File: config.mk
export PLATFORM = ihp-sg13g2
export DESIGN_NAME = ped_request_ctrl
export DESIGN_NICKNAME = d
export VERILOG_FILES = /design/src/rtl/ped_request_ctrl.sv
export SDC_FILE = /design/constraint.sdc
export NUM_CORES = 1
export LEC_CHECK = 0
export ABC_AREA = 1
export BUFFER_PORTS_ARGS = -buffer_cell sg13g2_buf_2
export CAP_MARGIN = 10
export CORE_ASPECT_RATIO = 1.1
export CORE_MARGIN = 20
export CORE_UTILIZATION = 55
export DETAILED_ROUTE_END_ITERATION = 10
export PLACE_DENSITY = 0.74
export SLEW_MARGIN = 10
export SYNTH_ARGS = -nofsm -noshare
export SYNTH_HDL_FRONTEND = slang
export SYNTH_SLANG_ARGS = --single-unit
File: constraint.sdc
create_clock -name CLK -period 1.8 [get_ports CLK]
set_clock_uncertainty 0.2 [all_clocks]
set_input_delay 0.18 -clock CLK [delete_from_list [all_inputs] [get_ports CLK]]
set_output_delay 0.18 -clock CLK [all_outputs]
set_load 0.03 [all_outputs]
File: src/rtl/ped_request_ctrl.sv
// ped_request_ctrl: pedestrian push-button front end for the traffic light
// controller. Synchronises and debounces the raw button, latches a crossing
// request until the controller grants walk, and enforces a lockout gap after
// every walk phase.
//
// Optional feature: define PED_REQ_STATS_EN to build the saturating
// accepted-request counter on REQ_CNT; otherwise REQ_CNT is tied to 0.
module ped_request_ctrl #(
  parameter int DEB_CYC  = 20000,
  parameter int DEB_TEST = 4,
  parameter int GAP_CYC  = 100000,
  parameter int GAP_TEST = 8,
  parameter int CNT_W    = 8
) (
  input  logic             CLK,
  input  logic             RST,
  input  logic             TESTMODE,
  input  logic             BTN,
  input  logic             G_PEDES,
  output logic             PED_REQ,
  output logic             WAIT_LAMP,
  output logic [CNT_W-1:0] REQ_CNT
);

  localparam int DEB_MAX = (DEB_CYC > DEB_TEST) ? DEB_CYC : DEB_TEST;
  localparam int GAP_MAX = (GAP_CYC > GAP_TEST) ? GAP_CYC : GAP_TEST;
  localparam int DEB_W   = (DEB_MAX > 1) ? $clog2(DEB_MAX) : 1;
  localparam int GAP_W   = (GAP_MAX > 1) ? $clog2(GAP_MAX) : 1;

  localparam logic [DEB_W-1:0] DEB_CYC_M1  = DEB_W'(DEB_CYC - 1);
  localparam logic [DEB_W-1:0] DEB_TEST_M1 = DEB_W'(DEB_TEST - 1);
  localparam logic [GAP_W-1:0] GAP_CYC_M1  = GAP_W'(GAP_CYC - 1);
  localparam logic [GAP_W-1:0] GAP_TEST_M1 = GAP_W'(GAP_TEST - 1);

  typedef enum logic [1:0] {IDLE, PENDING, SERVING, LOCKOUT} state_e;

  // Terminal counts follow TESTMODE combinationally so a change takes effect at once.
  logic [DEB_W-1:0] deb_lim_d;
  logic [GAP_W-1:0] gap_lim_d;
  assign deb_lim_d = TESTMODE ? DEB_TEST_M1 : DEB_CYC_M1;
  assign gap_lim_d = TESTMODE ? GAP_TEST_M1 : GAP_CYC_M1;

  logic [1:0]       sync_q;
  logic             deb_q;
  logic             deb_dly_q;
  logic [DEB_W-1:0] deb_cnt_q;
  logic             press_q;

  // Input conditioning: 2-FF synchroniser, stable-count debouncer, rising-edge pulse.
  always_ff @(posedge CLK) begin
    // NOTE: every clocked register uses <= so all flops see pre-edge values;
    // a blocking = here would let the second sync stage see the first stage's new value.
    if (RST) begin
      sync_q    <= '0;
      deb_q     <= 1'b0;
      deb_dly_q <= 1'b0;
      deb_cnt_q <= '0;
      press_q   <= 1'b0;
    end else begin
      sync_q <= {sync_q[0], BTN};
      if (sync_q[1] != deb_q) begin
        // >= rather than == so a shrinking limit never lets the count run past it.
        if (deb_cnt_q >= deb_lim_d) begin
          deb_q     <= sync_q[1];
          deb_cnt_q <= '0;
        end else begin
          deb_cnt_q <= deb_cnt_q + 1'b1;
        end
      end else begin
        deb_cnt_q <= '0;
      end
      deb_dly_q <= deb_q;
      press_q   <= deb_q & ~deb_dly_q;
    end
  end

  state_e           state_q;
  logic [GAP_W-1:0] gap_q;
  logic             deferred_q;
  logic             ped_req_q;
  logic             wait_lamp_q;

  // Request FSM with lockout gap; outputs are registered alongside the state.
  always_ff @(posedge CLK) begin
    if (RST) begin
      state_q     <= IDLE;
      gap_q       <= '0;
      deferred_q  <= 1'b0;
      ped_req_q   <= 1'b0;
      wait_lamp_q <= 1'b0;
    end else begin
      case (state_q)
        IDLE: begin
          // An unrequested walk wins over a coincident press.
          if (G_PEDES) begin
            state_q     <= SERVING;
            ped_req_q   <= 1'b0;
            wait_lamp_q <= 1'b0;
          end else if (press_q) begin
            state_q     <= PENDING;
            ped_req_q   <= 1'b1;
            wait_lamp_q <= 1'b1;
          end else begin
            ped_req_q   <= 1'b0;
            wait_lamp_q <= 1'b0;
          end
        end
        PENDING: begin
          if (G_PEDES) begin
            state_q     <= SERVING;
            ped_req_q   <= 1'b0;
            wait_lamp_q <= 1'b0;
          end else begin
            ped_req_q   <= 1'b1;
            wait_lamp_q <= 1'b1;
          end
        end
        SERVING: begin
          if (!G_PEDES) begin
            state_q <= LOCKOUT;
            gap_q   <= '0;
          end
          ped_req_q   <= 1'b0;
          wait_lamp_q <= 1'b0;
        end
        LOCKOUT: begin
          if (G_PEDES) begin
            state_q     <= SERVING;
            deferred_q  <= 1'b0;
            ped_req_q   <= 1'b0;
            wait_lamp_q <= 1'b0;
          end else if (gap_q >= gap_lim_d) begin
            // A press arriving on the exit edge is honoured like a deferred one.
            state_q     <= (deferred_q | press_q) ? PENDING : IDLE;
            ped_req_q   <= deferred_q | press_q;
            wait_lamp_q <= deferred_q | press_q;
            deferred_q  <= 1'b0;
            gap_q       <= '0;
          end else begin
            gap_q       <= gap_q + 1'b1;
            deferred_q  <= deferred_q | press_q;
            ped_req_q   <= 1'b0;
            wait_lamp_q <= deferred_q | press_q;
          end
        end
        default: begin
          state_q     <= IDLE;
          deferred_q  <= 1'b0;
          ped_req_q   <= 1'b0;
          wait_lamp_q <= 1'b0;
        end
      endcase
    end
  end

  assign PED_REQ   = ped_req_q;
  assign WAIT_LAMP = wait_lamp_q;

`ifdef PED_REQ_STATS_EN
  logic             accept_d;
  logic [CNT_W-1:0] req_cnt_q;

  // A request is accepted once: from IDLE, or the first press seen during LOCKOUT.
  assign accept_d = press_q & ~G_PEDES &
                    ((state_q == IDLE) || ((state_q == LOCKOUT) && !deferred_q));

  // Saturating accepted-request counter, cleared only by reset.
  always_ff @(posedge CLK) begin
    if (RST) begin
      req_cnt_q <= '0;
    end else if (accept_d && (req_cnt_q != {CNT_W{1'b1}})) begin
      req_cnt_q <= req_cnt_q + 1'b1;
    end
  end

  assign REQ_CNT = req_cnt_q;
`else
  assign REQ_CNT = '0;
`endif

endmodule

== Word-level counts from Yosys, hierarchy flattened ==
Index checks and enable logic that the tools add are counted.

* Input bits: 5
* Word-level logic and storage cells: 57
* Output and inout bits: 10
* Register bits after elaboration: 42

* Reduce and logical (&&, ||, !) cells: 6
* $lt $le $gt $ge: 2
* Mux-type cells: 24
* Bitwise logic cells: 4
* Equal/unequal tests: 9
* $add $sub $neg: 2

{| class="wikitable"
|+ Operators by type and width
! cell !! number
|-
| two-way mux 17 bit || 4
|-
| case mux 17 bit (2 select lines) || 1
|-
| adder 17 x 1 -> 17 bit, second input constant || 1
|-
| greater-or-equal comparator 17 bit || 1
|-
| adder 15 x 1 -> 15 bit, second input constant || 1
|-
| greater-or-equal comparator 15 bit || 1
|-
| two-way mux 15 bit || 1
|-
| two-way mux 2 bit || 6
|-
| two-way mux 1 bit || 9
|-
| case mux 1 bit (4 select lines) || 2
|-
| case mux 2 bit (4 select lines) || 1
|-
| inequality test 2 bit, second input constant || 3
|-
| inequality test 3 bit, second input constant || 2
|-
| equality test 2 bit, second input constant || 2
|-
| AND reduction 4 bit || 1
|-
| AND reduction 3 bit || 1
|-
| OR reduction 3 bit || 1
|-
| equality test 2 x 1 -> 1 bit, second input constant || 1
|-
| logical NOT 2 bit || 1
|-
| inverter 1 bit || 2
|-
| AND reduction 2 bit || 1
|-
| nonzero test 2 bit || 1
|-
| bitwise AND 1 bit || 1
|-
| inequality test 1 bit || 1
|-
| OR 1 bit || 1
|}

== Depth between registers and ports, before layout ==
Gate-level depths: netlist of the first run.

* Word-level depth: 5
* Depth in mapped cells: 16
* Mapped depth without buffers: 15

== Worst setup path after synthesis of the first run ==
Ideal clock, no wire load.

* Kind: reg-to-reg
* From: register state_q[1]
* To: register gap_q[16]
* Setup slack: 0.320 ns
* Path buffers: 0
* Setup time: 0.122 ns
* Stages on the path, launching flop included: 11
* Required time: 1.478 ns
* Data arrival time: 1.158 ns
* Path through: dfrbpq_1 -> inv_4 -> nor2_2 -> nand4_1 -> nor3_2 -> inv_2 -> nor2_2 -> nand3_1 -> nor3_2 -> a21oi_1 -> nor2_1

* Longest elaborated chain between the ends: 3

{| class="wikitable"
|+ RTL lines
! item !! RTL line !! text
|-
| start, declared || 77 || <nowiki>state_e state_q;</nowiki>
|-
| start signal, assigned || 134 || <nowiki>state_q <= (deferred_q | press_q) ? PENDING : IDLE;</nowiki>
|-
| equality test 2 bit || 92 || <nowiki>case (state_q)</nowiki>
|-
| inequality test 2 bit (no line) or nonzero test 2 bit (tied branches) || - ||
|-
| AND reduction 3 bit (no line) || - ||
|-
| end signal, assigned || 140 || <nowiki>gap_q <= gap_q + 1'b1;</nowiki>
|-
| end, declared || 78 || <nowiki>logic [GAP_W-1:0] gap_q;</nowiki>
|}

Several ways; a longest one is shown, not always the timed one.
A chain may end at the register's enable or synchronous reset.

== Worst setup path in the final report of the first run ==
* From: register gap_q[0]
* To: register gap_q[13]

* Longest elaborated chain between the ends: 4

{| class="wikitable"
|+ RTL lines
! item !! RTL line !! text
|-
| adder 17 x 1 -> 17 bit or greater-or-equal comparator 17 bit (tied branches) || 140, 132 ||
|-
| two-way mux 17 bit (*) || 132 || <nowiki>end else if (gap_q >= gap_lim_d) begin</nowiki>
|-
| two-way mux 17 bit (*) || 127 || <nowiki>if (G_PEDES) begin</nowiki>
|-
| case mux 17 bit (2 select lines) (*) || 92 ||
|}

Mark *: on every way between the ends. The rest lies on a longest branch, timed or not. The select of a mux whose other input is x is not followed.

==> results.json, run 1 <==
{
  "status": "finished, final reports clean",
  "diodes": 0,
  "ant_nets": 0,
  "reg2reg_depth": 16,
  "cts_setup_buffers": 0,
  "tightest_slew_ns": 0.183,
  "totalPowerFinal_w": 0.00174,
  "wl_per_cell_um": 16.0,
  "drtIter0Drc": 68,
  "antenna_found_initial": 0,
  "fillers": 337,
  "synthFlopType": "dfrbpq_1",
  "cp-start-kind": "register",
  "synth_area_per_cell_um2": 14.7,
  "hold_depth": 4,
  "r2r-end": "gap_q[13]$_SDFFE_PP0P_",
  "r2r-start": "gap_q[0]$_SDFFE_PP0P_",
  "syn_area_um2": 3890,
  "drv_slew": 0,
  "coreArea_um2": 6630,
  "worstHoldStart": "G_PEDES",
  "drv_cap": 0,
  "cts_tree": "done",
  "critPathRequiredTime_ns": 1.71,
  "hold_path.class": "input pin to register",
  "grt_pass1_wl_um": 9250,
  "cts_made_buffers": 9,
  "nWellTaps": 0,
  "cts.path.max_buffers": 2,
  "yosys_warnings": 1,
  "grt.overflow.total": 0,
  "timing.final.ws_setup_ns": 0.153,
  "fin_crit_ns": 1.65,
  "finalSetupViolCount": 0,
  "power.leakage_nw": 150,
  "final_area_um2": 4460,
  "num_vias": 1683,
  "fp-row-count": 22,
  "dpl_cell_area_um2": 4250,
  "crit_path_max_fanout": 8,
  "worstHoldEndpoint": "PED_REQ$_SDFF_PP0_",
  "power_density_nw_per_um2": 390,
  "dp_slack_ns": 0.108,
  "htreeDepth": 3,
  "grt_pass1_vias": 1737,
  "ys_types": 27,
  "utilization": 0.673,
  "io_pins": 15,
  "synth_cells": 265,
  "numPortBuffers": 6,
  "path_class": "register to register",
  "ys_seq_area_frac": 0.529,
  "dieArea_um2": 15400,
  "grt_max_degree": 9,
  "cp.arrival_ns": 1.55,
  "nets": 332,
  "dieHeight_um": 128,
  "drc": 0,
  "ys_ff_latch": 42,
  "hpwlAfterDp_um": 4100,
  "postRouteWirelength_um": 5290,
  "synth_top_area_share": 0.529,
  "yosys-top-cells-area": "dfrbpq_1 53%, nand2_1 7.8%, nor2_1 7.3%",
  "r2r_setup_slack_ns": 0.15,
  "via_per_inst": 5.08,
  "endpoint_kind": "register",
  "clockRootBuffer": "buf_4",
  "layout-drive-gt1-share": 0.0937,
  "cts.sinks": 42,
  "cts.clk_slew.worst_paths_ns": 0.05,
  "fmax_mhz": 607,
  "dieWidth_um": 120,
  "max_slew_margin": 0.927,
  "first_pass_iters": 4,
  "grtUsageTotal": 0.0543,
  "synth.largest_area_cell": "dfrbpq_1",
  "ir_worst_vdd_mv": 3.95,
  "drv_fanout": 0,
  "hold_viol_final": 0,
  "clock_latency_ns": 0.23,
  "syn2layout_area_growth_pct": 14.7,
  "start_util": 0.587,
  "fin_crit_sh": 0.915,
  "gp_congestion": 0.489
}
## synth_stat cells, types with 2 or more instances
cell	number
dfrbpq_1	42
nand2_1	42
nor2_1	39
inv_1	36
a21oi_1	20
nor3_1	18
o21ai_1	11
buf_1	10
nor2b_1	9
xnor2_1	7
nand3_1	4
nor2_2	4
nor3_2	4
nand4_1	3
a22oi_1	2
nand2_2	2
nor2b_2	2
## layout by cell type (no fill, tap or decap), types with 2 or more instances in the layout
master          n
nor2b_2         2
buf_2           6
a22oi_1         2
o21ai_1        11
tielo           8
buf_4           9
nor3_1         17
nand3_1         4
tiehi          42
inv_1          42
a21oi_1        20
nor2_2          4
dlygate4sd3_1   2
nand4_1         3
dfrbpq_1       42
nor2_1         39
nand2_2         3
nor3_2          5
nor2b_1         9
xnor2_1         7
buf_1           6
nand2_1        41
## report_power, final
group	internal [W]	total, W	switching [W]
sequential	0.00127	0.00127	0.00000485
clock	0.000194	0.000403	0.000209
combinational	0.0000163	0.0000637	0.0000473
total	0.00148	0.00174	0.000262
## through the flow
| step | hold slack (ns) | std cells | setup TNS (ns) |
|---|---|---|---|
| after floorplan | 0.0220 | 313 | 0 |
| after global placement | 0.0348 | 314 | 0 |
| final | 0.0312 | 331 | 0 |
| after detailed placement | 0.0365 | 314 | 0 |
| after global routing | 0.0340 | 331 | -0.000795 |
| after CTS | 0.0212 | 331 | 0 |
## final cells by class
type / count / area [um2] / area share
clock buffers: 9 / 131 / 0.0293
clock inverters: 6 / 32.7 / 0.00733
inverters: 38 / 214 / 0.0480
multi-input cells: 172 / 1530 / 0.343
flip-flops and latches: 42 / 2060 / 0.462
tie cells: 50 / 363 / 0.0814
repair buffers: 14 / 131 / 0.0293
## worst max path at each step
stage	cells past startpoint	end	slack, ns	start
floorplan	10	gap_q[16]$_SDFFE_PP0P_	0.32	state_q[1]$_SDFFE_PP0P_
CTS	16	gap_q[13]$_SDFFE_PP0P_	0.08	gap_q[0]$_SDFFE_PP0P_
finish	16	gap_q[13]$_SDFFE_PP0P_	0.15	gap_q[0]$_SDFFE_PP0P_
global placement	16	gap_q[11]$_SDFFE_PP0P_	0.18	gap_q[0]$_SDFFE_PP0P_
global route	12	deb_cnt_q[12]$_SDFF_PP0_	-0.0008	deb_cnt_q[0]$_SDFF_PP0_
detailed placement	16	gap_q[13]$_SDFFE_PP0P_	0.11	gap_q[0]$_SDFFE_PP0P_
## cells by family (layout without fill, tap and decap cells)
family / count (synthesis) / after routing / synth area share
flops: 42 / 42 / 0.529
xor+xnor: 8 / 8 / 0.0299
other cells: 2 / 50 / 0.00373
simple gates: 131 / 131 / 0.283
compound gates: 33 / 33 / 0.0779
buf+inv: 49 / 67 / 0.0761
## routing by layer
| layer | vias up | wire length, um | GRT usage |
|---|---|---|---|
| Metal1 | 939 | - | - |
| Metal2 | 712 | 2750 | 0.137 |
| Metal3 | 32 | 2390 | 0.0867 |
| Metal4 | 0 | 147 | 0 |
| Metal5 | - | 0 | 0 |
## repair_timing
action / 4_1_cts / 5_1_grt
hold buffers: 2 / 0
endpoints found under the setup margin: 0 / 8
gates resized for setup: 0 / 2
hold endpoints to repair: 2 / 0
## state kept, by name, summed over array words and instances (netlist names), 2 cells and up
register,count
gap_q,17
sync_q,2
deb_cnt_q,15
state_q,2
## critical path, stage by stage, from the launching register on
cell	delay [ns]
dfrbpq_1	0.20
nand2_1	0.08
nor2b_2	0.09
nand2_1	0.12
nand2_1	0.06
nand2_1	0.05
nand2_1	0.03
nand2_1	0.04
nand2_1	0.04
nand2_1	0.05
nand2_1	0.04
nand2_2	0.09
nand2_1	0.05
nand2_1	0.06
nand2_2	0.09
buf_1	0.16
nor2_1	0.05
No activity file was read; power rests on OpenSTA's default activity.
==> run 2, diff against run 1 <==
--- a/config.mk
+++ b/config.mk
@@ -12,6 +12,7 @@
 export CORE_MARGIN = 20
 export CORE_UTILIZATION = 55
 export DETAILED_ROUTE_END_ITERATION = 10
+export MAX_ROUTING_LAYER = Metal4
 export PLACE_DENSITY = 0.74
 export SLEW_MARGIN = 10
 export SYNTH_ARGS = -nofsm -noshare
==> run 2 against run 1 <==
Compared with the run above:
- flip-flop and latch count unchanged
- highest routed layer unchanged
- register-to-register slack about the same
- critical path type unchanged
- clock-buffer cell count unchanged
- clock power hardly changed
- largest power group unchanged
- critical path depth stayed put
- sequential power about the same
- combinational power about the same
==> results.json, run 2 (synthesized netlist as in run 1, its figures left out) <==
{
  "numPortBuffers": 6,
  "ant_nets": 0,
  "r2r-end": "gap_q[13]$_SDFFE_PP0P_",
  "cts.clk_slew.worst_paths_ns": 0.04,
  "fmax_mhz": 609,
  "r2r-start": "gap_q[0]$_SDFFE_PP0P_",
  "drtIter0Drc": 64,
  "cts_setup_buffers": 0,
  "worstHoldStart": "G_PEDES",
  "grt_max_degree": 9,
  "drv_fanout": 0,
  "hold_path.class": "input pin to register",
  "crit_path_max_fanout": 8,
  "diodes": 0,
  "start_util": 0.587,
  "cts.path.max_buffers": 2,
  "max_slew_margin": 0.925,
  "largest_reg_flops": 17,
  "first_pass_iters": 4,
  "nets": 332,
  "grt.overflow.total": 0,
  "wl_per_cell_um": 15.9,
  "dieArea_um2": 15400,
  "hold_viol_final": 0,
  "power_density_nw_per_um2": 390,
  "gp_congestion": 0.602,
  "dr_wl_metal4_um": 88,
  "io_pins": 15,
  "coreArea_um2": 6630,
  "top_register": "gap_q",
  "grt_pass1_vias": 1746,
  "final_cell_mix": "42 x dfrbpq_1, 42 x tiehi, 42 x inv_1",
  "worstHoldEndpoint": "PED_REQ$_SDFF_PP0_",
  "dp_slack_ns": 0.108,
  "reg2reg_depth": 16,
  "fillers": 337,
  "antenna_found_initial": 0,
  "path_class": "register to register",
  "cts_made_buffers": 9,
  "timing.final.ws_setup_ns": 0.157,
  "htreeDepth": 3,
  "status": "finished, final reports clean",
  "placed_cells": 314,
  "top_layer_used": "Metal4",
  "finalSetupViolCount": 0,
  "num_vias": 1690,
  "cp-start-kind": "register",
  "drv_cap": 0,
  "grtUsageTotal": 0.0758,
  "ir_worst_vdd_mv": 3.95,
  "clock_latency_ns": 0.23,
  "dieHeight_um": 128,
  "reg_top3": "gap_q x17, deb_cnt_q x15",
  "fin_crit_sh": 0.913,
  "hpwlAfterDp_um": 4100,
  "dieWidth_um": 120,
  "critPathRequiredTime_ns": 1.71,
  "fp-row-count": 22,
  "cp.arrival_ns": 1.55,
  "grt_pass1_wl_um": 9280,
  "wl_metal3_um": 2430,
  "drv_slew": 0,
  "cts.sinks": 42,
  "power.leakage_nw": 150,
  "nWellTaps": 0,
  "drc": 0,
  "clockRootBuffer": "buf_4",
  "layout-drive-gt1-share": 0.0937,
  "postRouteWirelength_um": 5270,
  "r2r_setup_slack_ns": 0.16,
  "hold_depth": 4,
  "cts_tree": "done",
  "tightest_slew_ns": 0.188,
  "via_per_inst": 5.11,
  "fin_crit_ns": 1.64,
  "wirelength_metal2_um": 2750,
  "fin_cells": 331,
  "endpoint_kind": "register",
  "syn2layout_area_growth_pct": 14.7
}
## run 2: area by class of cell
cell class / instances / area, um2 / area share
Sequential cell: 42 / 2060 / 0.462
Multi-Input combinational cell: 172 / 1530 / 0.343
Tie cell: 50 / 363 / 0.0814
Inverter: 38 / 214 / 0.0480
Clock buffer: 9 / 131 / 0.0293
Timing Repair Buffer: 14 / 131 / 0.0293
Clock inverter: 6 / 32.7 / 0.00733
## run 2: worst max-delay path by stage
stage,start,endpoint,slack [ns],depth (start not counted)
after global placement,gap_q[0]$_SDFFE_PP0P_,gap_q[11]$_SDFFE_PP0P_,0.18,16
after global routing,deb_cnt_q[0]$_SDFF_PP0_,deb_cnt_q[12]$_SDFF_PP0_,-0.001,12
after CTS,gap_q[0]$_SDFFE_PP0P_,gap_q[13]$_SDFFE_PP0P_,0.08,16
final,gap_q[0]$_SDFFE_PP0P_,gap_q[13]$_SDFFE_PP0P_,0.16,16
after floorplan,state_q[1]$_SDFFE_PP0P_,gap_q[16]$_SDFFE_PP0P_,0.32,10
after detailed placement,gap_q[0]$_SDFFE_PP0P_,gap_q[13]$_SDFFE_PP0P_,0.11,16
## run 2: routing by layer
layer,up-vias,GRT usage
Metal3,24,0.0865
Metal2,725,0.137
Metal5,-,-
Metal1,941,-
Metal4,0,0
## run 2: critical path, stage by stage (launching register included)
cell and delay, ns:
dfrbpq_1 0.20, nand2_1 0.08, nor2b_2 0.09, nand2_1 0.12, nand2_1 0.06, nand2_1 0.05, nand2_1 0.03, nand2_1 0.04
nand2_1 0.04, nand2_1 0.05, nand2_1 0.04, nand2_2 0.09, nand2_1 0.05, nand2_1 0.06, nand2_2 0.09, buf_1 0.16
nor2_1 0.05
## run 2: power breakdown
group | internal [W] | switching [W]
clock | 0.000193 | 0.000207
sequential | 0.00127 | 0.00000501
combinational | 0.0000163 | 0.0000475
total | 0.00148 | 0.000260
## run 2: per-stage QoR
| stage | setup TNS (ns) | hold slack, ns | instance area [um2] | power, W | utilization |
|---|---|---|---|---|---|
| 6_report | 0 | 0.0355 | 4460 | 0.00174 | 0.673 |
| 5_1_grt | -0.00120 | 0.0340 | 4460 | 0.00181 | 0.673 |
| 4_1_cts | 0 | 0.0212 | 4450 | 0.00175 | 0.671 |
| 3_5_place_dp | 0 | 0.0365 | 4250 | 0.00135 | 0.642 |
| 3_3_place_gp | 0 | 0.0348 | 4250 | 0.00135 | 0.642 |
| 2_1_floorplan | 0 | 0.0220 | 4230 | 0.00134 | - |
## run 2: what timing repair did
item	CTS	global route
gates resized for setup	0	2
hold buffers	2	0
endpoints found under the setup margin	0	8
endpoints found under the hold margin	2	0
==> run 3, diff against run 2 <==
--- a/config.mk
+++ b/config.mk
@@ -14,6 +14,7 @@
 export DETAILED_ROUTE_END_ITERATION = 10
 export MAX_ROUTING_LAYER = Metal4
 export PLACE_DENSITY = 0.74
+export RECOVER_POWER = 100
 export SLEW_MARGIN = 10
 export SYNTH_ARGS = -nofsm -noshare
 export SYNTH_HDL_FRONTEND = slang
==> run 3 against run 2 <==
Compared with the run above:
- core utilization is 0.22 points lower
- final cell count stayed put
- global-route usage stayed put
- maximum frequency is 0.14% lower
- clock-buffer cell count stayed put
- sequential power hardly changed
- die area stayed put
- first-iteration DRC count is 4.7% lower
- combinational power is 2% lower
- flip-flop and latch count stayed put
- power hardly changed
- routed wire length is 0.23% higher
==> results.json, run 3 (synthesized netlist as in run 1, its figures left out) <==
{
  "grtUsageTotal": 0.0758,
  "io_pins": 15,
  "wl_per_cell_um": 16.0,
  "num_vias": 1693,
  "fin_cells": 331,
  "timing.final.ws_setup_ns": 0.155,
  "ir_worst_vdd_mv": 3.95,
  "dieWidth_um": 120,
  "layout_commonest_cell": "inv_1",
  "clockRootBuffer": "buf_4",
  "dieHeight_um": 128,
  "grt_pass1_vias": 1746,
  "fmax_mhz": 608,
  "cts_tree": "done",
  "syn2layout_area_growth_pct": 14.3,
  "power_density_nw_per_um2": 391,
  "gp_congestion": 0.602,
  "dp_slack_ns": 0.108,
  "grt.overflow.total": 0,
  "dpl_cell_area_um2": 4250,
  "cp.arrival_ns": 1.55,
  "internal_power_w": 0.00148,
  "wirelength_metal2_um": 2770,
  "finalSetupViolCount": 0,
  "drv_fanout": 0,
  "antenna_found_initial": 0,
  "fin_crit_ns": 1.65,
  "hpwlAfterDp_um": 4100,
  "diodes": 0,
  "cp-start-kind": "register",
  "crit_path_max_fanout": 8,
  "nWellTaps": 0,
  "placed_cells": 314,
  "start_util": 0.587,
  "grt_pass1_wl_um": 9280,
  "nets": 332,
  "via_per_inst": 5.11,
  "seq_power_share": 0.733,
  "r2r_setup_slack_ns": 0.15,
  "postRouteWirelength_um": 5290,
  "top_register": "gap_q",
  "drv_cap": 0,
  "p_sw_frac": 0.149,
  "comb_power_share": 0.036,
  "dieArea_um2": 15400,
  "wl_metal3_um": 2400,
  "clkPwrFrac": 0.231,
  "largest_reg_flops": 17,
  "power.leakage_nw": 150,
  "htreeDepth": 3,
  "cts.sinks": 42,
  "hold_path.class": "input pin to register",
  "cts.path.max_buffers": 2,
  "p_sw_w": 0.000259,
  "grt_max_degree": 9,
  "coreArea_um2": 6630,
  "tightest_slew_ns": 0.188,
  "cts_setup_buffers": 0,
  "first_pass_iters": 4,
  "drc": 0,
  "dr_wl_metal4_um": 113,
  "hold_viol_final": 0,
  "drv_slew": 0,
  "reg_top3": "gap_q x17, deb_cnt_q x15",
  "final_area_um2": 4440,
  "drtIter0Drc": 61,
  "max_slew_margin": 0.925,
  "critPathRequiredTime_ns": 1.71,
  "cts_made_buffers": 9,
  "clock_latency_ns": 0.23,
  "numPortBuffers": 6,
  "final_cell_mix": "43 x inv_1, 42 x dfrbpq_1, 42 x tiehi",
  "fin_crit_sh": 0.914,
  "layout-drive-gt1-share": 0.0785,
  "endpoint_kind": "register",
  "cts.clk_slew.worst_paths_ns": 0.04,
  "fp-row-count": 22,
  "path_class": "register to register",
  "status": "finished, final reports clean",
  "ant_nets": 0
}
## run 3: cell count changes in the layout (fill, tap and decap cells not counted)
cell    previous run  this run
inv_4              1         0
buf_1              6         9
buf_2              6         3
nor2_2             4         3
nor2_1            39        40
inv_1             42        43
## run 3: area by class of cell
class,instances,area [um2]
Clock buffer,9,131
Clock inverter,6,32.7
Fill cell,340,2180
Inverter,38,209
Multi-Input combinational cell,172,1530
Sequential cell,42,2060
Tie cell,50,363
Timing Repair Buffer,14,125
## run 3: path summary, 6_finish.rpt
kind                         startpoint                      to  cells past startpoint
hold / removal                  G_PEDES      PED_REQ$_SDFF_PP0_                      4
setup / recovery  gap_q[0]$_SDFFE_PP0P_  gap_q[13]$_SDFFE_PP0P_                     16
hold reg to reg    deb_dly_q$_SDFF_PP0_      press_q$_SDFF_PP0_                      1
setup reg to reg  gap_q[0]$_SDFFE_PP0P_  gap_q[13]$_SDFFE_PP0P_                     16
## run 3: power groups by stage
stage	clock, W	sequential (W)	combinational, W
floorplan	0	0.00129	0.0000485
global placement	0	0.00129	0.0000579
detailed placement	0	0.00129	0.0000583
CTS	0.000417	0.00127	0.0000611
global route	0.000461	0.00127	0.0000715
finish	0.000401	0.00127	0.0000626
## run 3: layer usage
metal | vias up | global-route usage | part of all wire
Metal1 | 941 | - | -
Metal2 | 724 | 0.137 | 0.52
Metal3 | 28 | 0.0865 | 0.45
Metal4 | 0 | 0 | 0.021
Metal5 | - | - | 0
## run 3: metrics by stage
step	TNS, ns	util	power, W	hold WS (ns)
after CTS	0	0.671	0.00175	0.0212
after global routing	-0.00120	0.671	0.00180	0.0272
after floorplan	0	-	0.00134	0.0220
final	0	0.671	0.00174	0.0284
after global placement	0	0.642	0.00135	0.0348
after detailed placement	0	0.642	0.00135	0.0365
## run 3: repair_timing
| item | 4_1_cts | 5_1_grt |
|---|---|---|
| endpoints found under the hold margin | 2 | 0 |
| hold buffers | 2 | 0 |
| gates resized for setup | 0 | 2 |
| setup endpoints to repair | 0 | 8 |
## run 3: critical path, stage by stage, from the launching register on
cell      delay [ns]
dfrbpq_1        0.20
nand2_1         0.08
nor2b_2         0.09
nand2_1         0.12
nand2_1         0.06
nand2_1         0.05
nand2_1         0.03
nand2_1         0.04
nand2_1         0.04
nand2_1         0.05
nand2_1         0.04
nand2_2         0.09
nand2_1         0.05
nand2_1         0.06
nand2_2         0.09
buf_1           0.16
nor2_1          0.05
